<file path="config.mk">
export PLATFORM = asap7
export DESIGN_NAME = iter_multiplier
export DESIGN_NICKNAME = d
export VERILOG_FILES = /design/src/rtl/iter_multiplier.sv
export SDC_FILE = /design/constraint.sdc
export NUM_CORES = 1
export LEC_CHECK = 0
export ABC_AREA = 1
export BUFFER_PORTS_ARGS = -buffer_cell BUFx2_ASAP7_75t_R
export CORE_MARGIN = 2.5
export CORE_UTILIZATION = 65
export CORNER = BC
export CTS_BUF_LIST = BUFx4_ASAP7_75t_R BUFx8_ASAP7_75t_R BUFx16f_ASAP7_75t_R
export CTS_CLUSTER_SIZE = 14
export DETAILED_ROUTE_END_ITERATION = 10
export GPL_TIMING_DRIVEN = 0
export PLACE_DENSITY = 0.86
export SLEW_MARGIN = 25
export SYNTH_ARGS = -nofsm -noshare
export SYNTH_HDL_FRONTEND = slang
export SYNTH_SLANG_ARGS = --single-unit
</file>
<file path="constraint.sdc">
# times in ps, capacitances in fF
create_clock -name clk -period 537 [get_ports clk]
set_clock_uncertainty 15 [all_clocks]
set_input_delay 161.1 -clock clk [delete_from_list [all_inputs] [get_ports clk]]
set_output_delay 161.1 -clock clk [all_outputs]
set_load 1 [all_outputs]
</file>
<file path="src/rtl/iter_multiplier.sv">
// Iterative shift-add multiplier: one partial product per cycle, WIDTH cycles per product.
// Define MULT_SIGNED_EN to honour MultSigned (sign-magnitude around the unsigned core).
module iter_multiplier #(
  parameter int WIDTH = 32
) (
  input  logic                 clk,
  input  logic                 reset_n,
  input  logic                 MultStart,
  input  logic                 MultSigned,
  input  logic                 Flush,
  input  logic [WIDTH-1:0]     SrcA,
  input  logic [WIDTH-1:0]     SrcB,
  output logic                 ProdV,
  output logic [2*WIDTH-1:0]   Prod,
  output logic                 Busy
);

  localparam int CW = $clog2(WIDTH + 1);

  typedef enum logic [1:0] {
    IDLE = 2'd0,
    RUN  = 2'd1,
    DONE = 2'd2
  } state_t;

  state_t               stateReg, stateNext;
  logic [WIDTH-1:0]     mcandReg, mcandNext;
  logic [2*WIDTH-1:0]   accReg, accNext;
  logic [CW-1:0]        cntReg, cntNext;
  logic                 negReg, negNext;
  logic [2*WIDTH-1:0]   prodReg, prodNext;

  logic [WIDTH-1:0]     opA, opB;
  logic                 opNeg;
  logic [WIDTH:0]       partial;
  logic [2*WIDTH-1:0]   shifted;

`ifdef MULT_SIGNED_EN
  always_comb begin
    opNeg = MultSigned & (SrcA[WIDTH-1] ^ SrcB[WIDTH-1]);
    opA   = (MultSigned && SrcA[WIDTH-1]) ? (~SrcA + WIDTH'(1)) : SrcA;
    opB   = (MultSigned && SrcB[WIDTH-1]) ? (~SrcB + WIDTH'(1)) : SrcB;
  end
`else
  logic unusedSigned;
  assign unusedSigned = MultSigned;
  always_comb begin
    opNeg = 1'b0;
    opA   = SrcA;
    opB   = SrcB;
  end
`endif

  // Upper half accumulates, lower half holds the multiplier bits still to be consumed.
  assign partial = {1'b0, accReg[2*WIDTH-1:WIDTH]}
                 + (accReg[0] ? {1'b0, mcandReg} : {(WIDTH+1){1'b0}});
  assign shifted = {partial, accReg[WIDTH-1:1]};

  always_comb begin
    stateNext = stateReg;
    mcandNext = mcandReg;
    accNext   = accReg;
    cntNext   = cntReg;
    negNext   = negReg;
    prodNext  = prodReg;
    if (Flush) begin
      stateNext = IDLE;
    end else begin
      case (stateReg)
        IDLE: begin
          if (MultStart) begin
            mcandNext = opA;
            accNext   = {{WIDTH{1'b0}}, opB};
            cntNext   = CW'(WIDTH);
            negNext   = opNeg;
            stateNext = RUN;
          end
        end
        RUN: begin
          accNext = shifted;
          cntNext = cntReg - CW'(1);
          if (cntReg == CW'(1)) begin
            stateNext = DONE;
            prodNext  = negReg ? (~shifted + (2*WIDTH)'(1)) : shifted;
          end
        end
        DONE:    stateNext = IDLE;
        default: stateNext = IDLE;
      endcase
    end
  end

  always_ff @(posedge clk or negedge reset_n) begin
    if (!reset_n) begin
      stateReg <= IDLE;
      mcandReg <= '0;
      accReg   <= '0;
      cntReg   <= '0;
      negReg   <= 1'b0;
      prodReg  <= '0;
    end else begin
      stateReg <= stateNext;
      mcandReg <= mcandNext;
      accReg   <= accNext;
      cntReg   <= cntNext;
      negReg   <= negNext;
      prodReg  <= prodNext;
    end
  end

  assign Prod  = prodReg;
  assign ProdV = (stateReg == DONE);
  assign Busy  = (stateReg == RUN);

endmodule

</file>
==> metrics.md, run 1 <==
| Metric | Value |
|---|---|
| Reg-to-Reg Start | accReg[0] |
| Synth Register Bits | between 150 and 200 |
| Clock Power Share | 25.8% |
| Post-Route WL | 3.81 mm |
| Sum Neg Setup Slack | 0 ps |
| Hold WS | 28.6 ps |
| Post-CTS Setup Bufs | 0 |
| VDD IR-drop max | between 5 and 6 mV |
| Simple-gate share of the synthesized area | 24.1% |
| Vias in the first global route | 11.1k |
| Longest Clk Path Bufs | 2 |
| First-pass GRT wire length | 5.91 mm |
| Top cells by area, synth | DFFASRHQNx1 38%, NOR2x1 11%, XOR2x2 7.4% |
| Fmax | ~2.4 GHz |
| Overall Global Routing Usage | between 10% and 20% |
| Largest area contributor in the netlist | DFFASRHQNx1 |
| Clock latency on the worst-skew pair | 84 ps |
| CTS resizes | 0 |
| CORE AREA | 250 sq um |
| Total gr overflow | 0 |
| Data required, critical path | 361 ps |
| Nets | 1,635 |
| P&R area growth vs syn | 17.7% |
| Most frequent CP cell | BUFx2 |
| Ratio of cells with drive above 1 in the final layout | 23.2% |
| Clock Sinks | 168 |
| Arrival time worst endpoint | 245 ps |
| Register area share after synthesis | 37.9% |
| FILL cells | 1,194 |
| Yosys warning total | 1 |
| Main combinational cell family by area after synthesis | simple AND/OR/NAND/NOR gates |
| Hold buffer count at cts | 0 |
| Post-Synthesis Cells | approximately 1.2k |
| Worst Path Max Fanout | 10 |
| Pwr Density | 11,400 mW/mm^2 |
| GPL Wtd Cong | between 0.6 and 0.7 |
| CTS Buf Count | 17 |
| Max-slew violations | 0 |
| Rows | between 50 and 60 |
| H-tree Lvls | 4 |
| Overall die height | 21.1 um |
| Fin crit period | 421 ps |
| Combinational share of power | 42.7% |
| Die area | roughly 440 sq um |
| DP HPWL | 2.97 mm |
| Yosys top cell area share | 37.9% |
| Max-Cap Viols | 0 |
| WL/cell | 2.25 um |
| Placed cell count | 1,662 |
| Final Non-Filler Cells | 1,694 |
| Vias per cell | 7.11 |
| Pint | 1.34 mW |
| Routed Antenna Nets | 0 |
| Pleak | just over 100 nW |
| Post-synthesis compound-gate area fraction | 23.0% |
| Commonest non-fill, non-tap cell in the layout | NOR2x1 |
| Vias | 12.0k |
| Switching share of total power | ~40% |
| Hold Violations, Final | 0 |
| Worst hold path type | flip-flop to flip-flop |
| Reg power frac | 31.5% |
| Setup Crit Path Kind | flip-flop to output pin |
| Chip Width | 21.1 um |
| CP cell instances | INVx1 > NOR2x1 > BUFx2 > BUFx2 > BUFx2 |
| Hold_sp | accReg[8] |
| Critical Path Source | stateReg[1] |
| Io pins | ~140 |
| CP endpoint kind | output pin |
| N_diodes | 0 |
| DRC | 0 |
| Adder-cell share of the synthesized area | 0.122% |
| Tcrit/Tclk final | about four fifths |
| Clock transition at path regs | 18 ps |
| Yosys cell types | 29 |
| DR iter-0 viols | approximately 300 |
| Largest net degree at the start of global routing | 65 |
| Rel. slew slack | 48.7% |
| Xor/xnor share of the synthesized area | 7.45% |
| Worst path max stage delay | 50 ps |
| IO Port Bufs | 133 |
| RSZ-0062 raised after global routing | false |
| Net switching power figure | 0.902 mW |
| Initial core utilization | 67.1% |
| Most frequent cells in the layout | 214 x NOR2x1, 175 x BUFx2, 169 x INVx1 |
| CTS tree | done |
| DR pass1 iterations | 4 |
| Critical-path top delay cell | DFFASRHQNx1 |
| Setup violators final | 0 |
| Startpoint Class | flip-flop |
| Status | complete, no violations |
| Synthesized cell area | approximately 170 sq um |
| CTS Root Cell | BUFx4 |
| Worst-Margin Slew | 164 ps |
| Mean area per synthesized cell | 0.135 sq um |
cell families (layout without fill, tap and decap cells):
logic type,after synthesis,count (layout)
flops,168,168
fa+ha+maj,1,1
other cells,1,168
xor+xnor,78,78
simple gates,415,415
compound gates,352,352
buf+inv,229,396
Yosys cell counts (all sizes together):
library cell  instances
OAI21                77
NAND2               131
NOR3                 10
FA                    1
AO32                  6
AND4                  1
NOR2                248
TIEHI                 1
AO22                  4
OAI22                41
BUF                  49
OR2                   2
XOR2                 78
AND2                  6
NAND3                 6
DFFASRHQN           168
AO21                123
OA21                  2
INV                 180
AOI21                99
AND3                 11
per-layer routing:
| metal | GRT usage, % | wire length, um |
|---|---|---|
| M2 | 23.4 | 1250 |
| M3 | 20.8 | 1840 |
| M4 | 3.49 | 521 |
| M5 | 3.35 | 193 |
| M6 | 0 | 0 |
| M7 | 0 | 0 |
state kept, by name, indices dropped and copies added, names as in the netlist:
name / count
Prod: 64
cntReg: 6
mcandReg: 32
accReg: 64
stateReg: 2
power groups by stage:
stage	Combinational [mW]	Sequential (mW)	Clock, mW
finish	0.959	0.707	0.579
CTS	0.962	0.707	0.579
global placement	0.942	0.715	0
global route	1.00	0.714	0.597
detailed placement	0.954	0.714	0
floorplan	0.786	0.701	0
final cells by class:
cell class                 instances  area (sq um)  share of cell area [%]
inverter                         180          8.03                    4.06
sequential                       168          63.7                    32.2
buffer                            49          4.27                    2.16
tie                              168          7.35                    3.72
timing repair buffer             135          10.4                    5.25
multi-input combinational        846          91.9                    46.5
clock inverter                    14          3.28                    1.66
tap                              116          3.38                    1.71
clock buffer                      18          5.41                    2.74
critical path: cells and delay by family, from the launching register on:
| family | cells | cell delay [ps] |
|---|---|---|
| flip-flops | 1 | 50 |
| buffers and inverters | 4 | 96 |
| AND/OR/NAND/NOR | 1 | 13 |
path summary, 6_finish.rpt:
check | end | slack (ps) | cells after the start
setup / recovery | Busy | 116 | 5
hold / removal | accReg[8] | 29 | 1
setup reg to reg | Prod[49] | 209 | 13
hold reg to reg | accReg[8] | 29 | 1
max in group asynchronous | Prod[35] | 345 | 2
min in group asynchronous | Prod[51] | 64 | 1
stage by stage:
step	power (mW)	utilization [%]	setup WS, ps	area, sq um
3_3_place_gp	1.66	75.2	140	188
2_1_floorplan	1.49	-	188	175
4_1_cts	2.25	79.0	117	198
5_1_grt	2.31	79.0	109	198
3_5_place_dp	1.67	75.5	144	189
6_report	2.24	79.0	116	198
No activity file was read; power rests on OpenSTA's default activity.
==> run 2, diff against run 1 <==
--- a/config.mk
+++ b/config.mk
@@ -8,13 +8,13 @@
 export ABC_AREA = 1
 export BUFFER_PORTS_ARGS = -buffer_cell BUFx2_ASAP7_75t_R
 export CORE_MARGIN = 2.5
-export CORE_UTILIZATION = 65
+export CORE_UTILIZATION = 60
 export CORNER = BC
 export CTS_BUF_LIST = BUFx4_ASAP7_75t_R BUFx8_ASAP7_75t_R BUFx16f_ASAP7_75t_R
 export CTS_CLUSTER_SIZE = 14
 export DETAILED_ROUTE_END_ITERATION = 10
 export GPL_TIMING_DRIVEN = 0
-export PLACE_DENSITY = 0.86
+export PLACE_DENSITY = 0.81
 export SLEW_MARGIN = 25
 export SYNTH_ARGS = -nofsm -noshare
 export SYNTH_HDL_FRONTEND = slang
==> constraint.sdc (replaced) <==
# times in ps, capacitances in fF
create_clock -name clk -period 390 [get_ports clk]
set_clock_uncertainty 15 [all_clocks]
set_input_delay 117 -clock clk [delete_from_list [all_inputs] [get_ports clk]]
set_output_delay 117 -clock clk [all_outputs]
set_load 1 [all_outputs]
==> metrics.md, run 2 (synthesized netlist as in run 1, its figures left out) <==
| Metric | Value |
|---|---|
| H-tree Lvls | 4 (unchanged) |
| Setup crit end | Busy |
| Initial core utilization | 61.1% (-6.0 points) |
| CTS Buf Count | 17 (unchanged) |
| IO Port Bufs | 133 (unchanged) |
| Io pins | 135 (unchanged) |
| Setup violators final | 0 (unchanged) |
| FILL cells | 1,461 (+22%) |
| Routed Antenna Nets | 0 (unchanged) |
| Worst R2R Setup Slack | 63 ps (-146 ps) |
| Switching share of total power | 39.6% (-0.59 points) |
| Clock Power Share | 24.9% (-0.9 points) |
| First-pass GRT wire length | 5.86 mm (-0.75%) |
| Largest net degree at the start of global routing | 70 (+7.7%) |
| CP endpoint kind | output pin |
| Worst hold path type | primary input to async pin |
| Longest Clk Path Bufs | 2 (unchanged) |
| N_diodes | 0 (unchanged) |
| Pleak | 102 nW (-0.34%) |
| Combinational share of power | 43.2% (+0.5 points) |
| Overall Global Routing Usage | 9.58% (-0.87 points) |
| M4 Routed Length | 430 um (-17%) |
| Hold WS | 27.2 ps (-1.41 ps) |
| Status | complete, no violations |
| Rel. slew slack | 60.6% (+12 points) |
| CORE AREA | 275 sq um (+9.8%) |
| Sum Neg Setup Slack | 0 ps (unchanged) |
| Net switching power figure | 1.21 mW (+34%) |
| Arrival time worst endpoint | 238 ps (-7 ps) |
| Hold buffer count at cts | 0 (unchanged) |
| Ratio of cells with drive above 1 in the final layout | 23.2% (unchanged) |
| Pwr Density | 15,500 mW/mm^2 (+36%) |
| Setup Crit Path Kind | flip-flop to output pin |
| P&R area growth vs syn | 17.2% |
| DR iter-0 viols | 227 (-23%) |
| Startpoint Class | flip-flop |
| Data required, critical path | 258 ps (-103 ps) |
| R2r endpoint | accReg[55] |
| VDD IR-drop max | 11.2 mV (+100%) |
| Reg-to-Reg Start | accReg[0] |
| Max-Cap Viols | 0 (unchanged) |
| Critical Path Source | stateReg[1] |
| M2 WL | 1.34 mm (+7.3%) |
| DP HPWL | 3.03 mm (+2.0%) |
| DR pass1 iterations | 4 (unchanged) |
| Vias in the first global route | 10.9k (-1.6%) |
| RSZ-0062 raised after global routing | false |
| Total gr overflow | 0 (unchanged) |
| Commonest non-fill, non-tap cell in the layout | NOR2x1 |
| GPL Wtd Cong | 0.605 (-2.5%) |
| Worst-Margin Slew | 126 ps (-38.0 ps) |
| Reg power frac | 31.9% (+0.4 points) |
| Worst Path Max Fanout | 10 (unchanged) |
| Die area | 472 sq um (+6.3%) |
| Nets | 1,635 (unchanged) |
| Clock Sinks | 168 (unchanged) |
| Most frequent cells in the layout | 214 x NOR2x1, 175 x BUFx2, 169 x INVx1 |
| Fmax | 2.71 GHz |
| Post-CTS Setup Bufs | 0 (unchanged) |
| Fin crit period | 370 ps |
| WL/cell | 2.21 um (-1.7%) |
| Rows | 61 (+5.2%) |
| M3 wire length | 1.84 mm (-0.22%) |
| Clock transition at path regs | 12 ps (-6 ps) |
| CTS Root Cell | BUFx4 |
| Vias per cell | 6.97 (-2.0%) |
| Post-Route WL | 3.76 mm (-1.3%) |
| Vias | 11.9k (-1.6%) |
| R2R depth | 14 (+1) |
| Max-slew violations | 0 (unchanged) |
| CTS resizes | 0 (unchanged) |
| Overall die height | 21.7 um (+3.1%) |
| Hold Violations, Final | 0 (unchanged) |
| Clock latency on the worst-skew pair | 82 ps (-2 ps) |
| CTS tree | done |
| Tcrit/Tclk final | 94.8% |
| Chip Width | 21.7 um (+3.1%) |
| Pint | 1.84 mW (+37%) |
| DRC | 0 (unchanged) |
run 2: changes by cell type in the layout (fill, tap and decap cells not counted):
cell | before | now
CKINVDCx6p67 | 4 | 1
INVx5 | 5 | 4
INVx4 | 1 | 4
BUFx4 | 1 | 2
INVx2 | 11 | 12
CKINVDCx8 | 4 | 1
CKINVDCx5p33 | 0 | 2
run 2: worst max-delay path, stage by stage (launching register included):
cell and delay [ps]:
DFFASRHQNx1 47, INVx1 16, NOR2x1 13, BUFx2 26
BUFx2 32, BUFx2 21
run 2: stage by stage:
step	util, %	cells	power (mW)	worst slack [ps]	area (sq um)
2_1_floorplan	-	1411	2.05	85.3	175
3_3_place_gp	68.6	1666	2.29	38.9	189
3_5_place_dp	68.8	1668	2.30	40.4	189
4_1_cts	71.6	1700	3.06	17.7	197
5_1_grt	71.6	1700	3.15	13.1	197
6_report	71.6	1700	3.05	20.4	197
run 2: worst min-delay path by stage:
stage               startpoint    endpoint  slack (ps)  cells after the start
floorplan           accReg[10]  accReg[10]          27                      1
global placement     accReg[8]   accReg[8]          28                      1
detailed placement  accReg[18]  accReg[18]          28                      1
CTS                    reset_n    Prod[24]          27                      1
global route           reset_n    Prod[24]          22                      1
finish                 reset_n    Prod[23]          27                      1
run 2: power by group through the flow:
stage	clock (mW)	combinational [mW]	sequential [mW]
after global routing	0.789	1.38	0.985
after CTS	0.767	1.32	0.973
final	0.759	1.32	0.974
after detailed placement	0	1.32	0.984
after floorplan	0	1.08	0.965
after global placement	0	1.30	0.984
run 2: routing by layer:
layer / vias to the layer above / GRT usage, % / share of wire (%)
M1: 4423 / - / -
M2: 6554 / 21.5 / 36
M3: 737 / 19.3 / 49
M4: 132 / 3.21 / 11
M5: 6 / 2.84 / 3.9
M6: 0 / 0 / 0.027
M7: - / 0 / 0
run 2: area by class of cell:
class	count	area [sq um]	share of cell area (%)
Tie cell	168	7.35	3.73
Sequential cell	168	63.7	32.4
Clock buffer	19	5.51	2.80
Inverter	180	8.03	4.08
Buffer	49	4.27	2.17
Timing Repair Buffer	135	10.4	5.27
Multi-Input combinational cell	846	91.9	46.7
Tap cell	122	3.56	1.81
Clock inverter	13	2.13	1.08
==> run 3, diff against run 2 <==
--- a/config.mk
+++ b/config.mk
@@ -7,7 +7,6 @@
 export LEC_CHECK = 0
 export ABC_AREA = 1
 export BUFFER_PORTS_ARGS = -buffer_cell BUFx2_ASAP7_75t_R
-export CORE_MARGIN = 2.5
 export CORE_UTILIZATION = 60
 export CORNER = BC
 export CTS_BUF_LIST = BUFx4_ASAP7_75t_R BUFx8_ASAP7_75t_R BUFx16f_ASAP7_75t_R
==> metrics.md, run 3 (synthesized netlist as in run 1, its figures left out) <==
| Metric | Value |
|---|---|
| RSZ-0062 raised after global routing | false |
| R2R depth | 13 (-1) |
| CP endpoint kind | output pin |
| N_diodes | 0 (unchanged) |
| Setup Slack @ Placement | 41.7 ps (+1.26 ps) |
| FILL cells | 1,469 (+0.55%) |
| Worst Path Max Fanout | 10 (unchanged) |
| Final worst setup slack | 10.1 ps (-10.3 ps) |
| Final Power | 3.03 mW (-0.75%) |
| CTS tree | done |
| M4 usage | 3.07% (-0.14 points) |
| Commonest non-fill, non-tap cell in the layout | NOR2x1 |
| Rel. slew slack | 59.9% (-0.70 points) |
| Overall die height | 18.7 um (-14%) |
| DRC | 0 (unchanged) |
| Routed Antenna Nets | 0 (unchanged) |
| Fin util | 71.3% (-0.31 points) |
| GPL Wtd Cong | 0.616 (+1.8%) |
| Busiest grt layer | M2 |
| Tcrit/Tclk final | 97.4% (+2.7 points) |
| Hold buffer count at cts | 0 (unchanged) |
| Pwr Density | 15,400 mW/mm^2 (-0.32%) |
| Nets | 1,635 (unchanged) |
| Multi-input logic area | 91.9 sq um (unchanged) |
| CORE AREA | 275 sq um (unchanged) |
| Final Non-Filler Cells | 1,700 (unchanged) |
| Io pins | 135 (unchanged) |
| Vias per cell | 6.82 (-2.2%) |
| DR pass1 iterations | 4 (unchanged) |
| Fmax | 2.63 GHz (-2.7%) |
| Rows | 61 (unchanged) |
| Register area | 63.7 sq um (unchanged) |
| Arrival time worst endpoint | 248 ps (+10 ps) |
| Setup Crit Path Kind | flip-flop to output pin |
| Worst hold path type | primary input to async pin |
| Overall Global Routing Usage | 12.4% (+2.8 points) |
| GRT M2 Usage | 29.8% (+8.3 points) |
| Post-Route WL | 3.45 mm (-8.1%) |
| Worst R2R Setup Slack | 54 ps (-9 ps) |
| R2r endpoint | Prod[47] |
| Ratio of cells with drive above 1 in the final layout | 23.2% (unchanged) |
| Die area | 351 sq um (-26%) |
| H-tree Lvls | 4 (unchanged) |
| Post-CTS Setup Bufs | 0 (unchanged) |
| Startpoint Class | flip-flop |
| CTS resizes | 0 (unchanged) |
| Pleak | 102 nW (-0.27%) |
| Clock Sinks | 168 (unchanged) |
| CTS Root Cell | BUFx4 |
| WL/cell | 2.03 um (-8.1%) |
| Longest Clk Path Bufs | 2 (unchanged) |
| Chip Width | 18.7 um (-14%) |
| Hold WS | 15.3 ps (-11.9 ps) |
| Vias in the first global route | 11.1k (+1.4%) |
| M3 Track Usage GR | 24.8% (+5.5 points) |
| Total gr overflow | 0 (unchanged) |
| Worst-Margin Slew | 128 ps (+2.24 ps) |
| IO Port Bufs | 133 (unchanged) |
| Clock transition at path regs | 14 ps (+2 ps) |
| DR iter-0 viols | 178 (-22%) |
| Setup violators final | 0 (unchanged) |
| Hold Violations, Final | 0 (unchanged) |
| P&R area growth vs syn | 16.7% |
| VDD IR-drop max | 12.7 mV (+13%) |
| Data required, critical path | 258 ps (about the same) |
| DP Area | 189 sq um (unchanged) |
| Reg-to-Reg Start | accReg[0] |
| Fin crit period | 380 ps (+10.3 ps) |
| DP HPWL | 2.76 mm (-9.0%) |
| Placed cell count | 1,668 (unchanged) |
| Sum Neg Setup Slack | 0 ps (unchanged) |
| Max-slew violations | 0 (unchanged) |
| Max-Cap Viols | 0 (unchanged) |
| CTS Buf Count | 17 (unchanged) |
| Design area | 196 sq um (-0.43%) |
| Most frequent cells in the layout | 214 x NOR2x1, 175 x BUFx2, 169 x INVx1 |
| Clock latency on the worst-skew pair | 91 ps (+10 ps) |
| Status | complete, no violations |
| Initial core utilization | 61.1% (unchanged) |
| Largest net degree at the start of global routing | 64 (-8.6%) |
| Vias | 11.6k (-2.2%) |
| First-pass GRT wire length | 5.52 mm (-5.8%) |
==> run 3: cell types whose count changed in the layout (fill, tap and decap cells not counted), sizes merged <==
cell | before | now
CKINVDC | 4 | 1
INV | 189 | 192
==> run 3: final cells by class <==
cell class,instances,area share [%]
Multi-Input combinational cell,846,46.9
Sequential cell,168,32.5
Timing Repair Buffer,135,5.30
Inverter,180,4.10
Tie cell,168,3.75
Clock buffer,19,2.77
Buffer,49,2.18
Tap cell,122,1.82
Clock inverter,13,0.692
==> run 3: worst max-delay path by stage <==
stage	slack (ps)	depth (start not counted)	end	start
floorplan	85	9	Prod[16]	Flush
global placement	33	1	Prod[24]	reset_n
detailed placement	42	10	Prod[22]	Flush
CTS	11	5	Busy	stateReg[1]
global route	4	5	Busy	stateReg[1]
finish	10	5	Busy	stateReg[1]
==> run 3: report_power, final <==
part	switching, mW	total [mW]	internal, mW
logic	0.723	1.31	0.583
clock network	0.302	0.746	0.443
registers	0.159	0.974	0.815
==> run 3: worst max-delay path, cell delays in order, from the launching register on <==
cell and delay (ps):
DFFASRHQNx1 49, INVx1 16, NOR2x1 14, BUFx2 26, BUFx2 32, BUFx2 21
==> run 3: per-layer routing <==
layer  routed length, um  share of wire [%]  up-vias
M7                     0                  0        -
M6                     0                  0        0
M5                   126                3.6        0
M4                   352                 10      108
M3                  1690                 49      673
M2                  1290                 37     6387
M1                     -                  -     4423
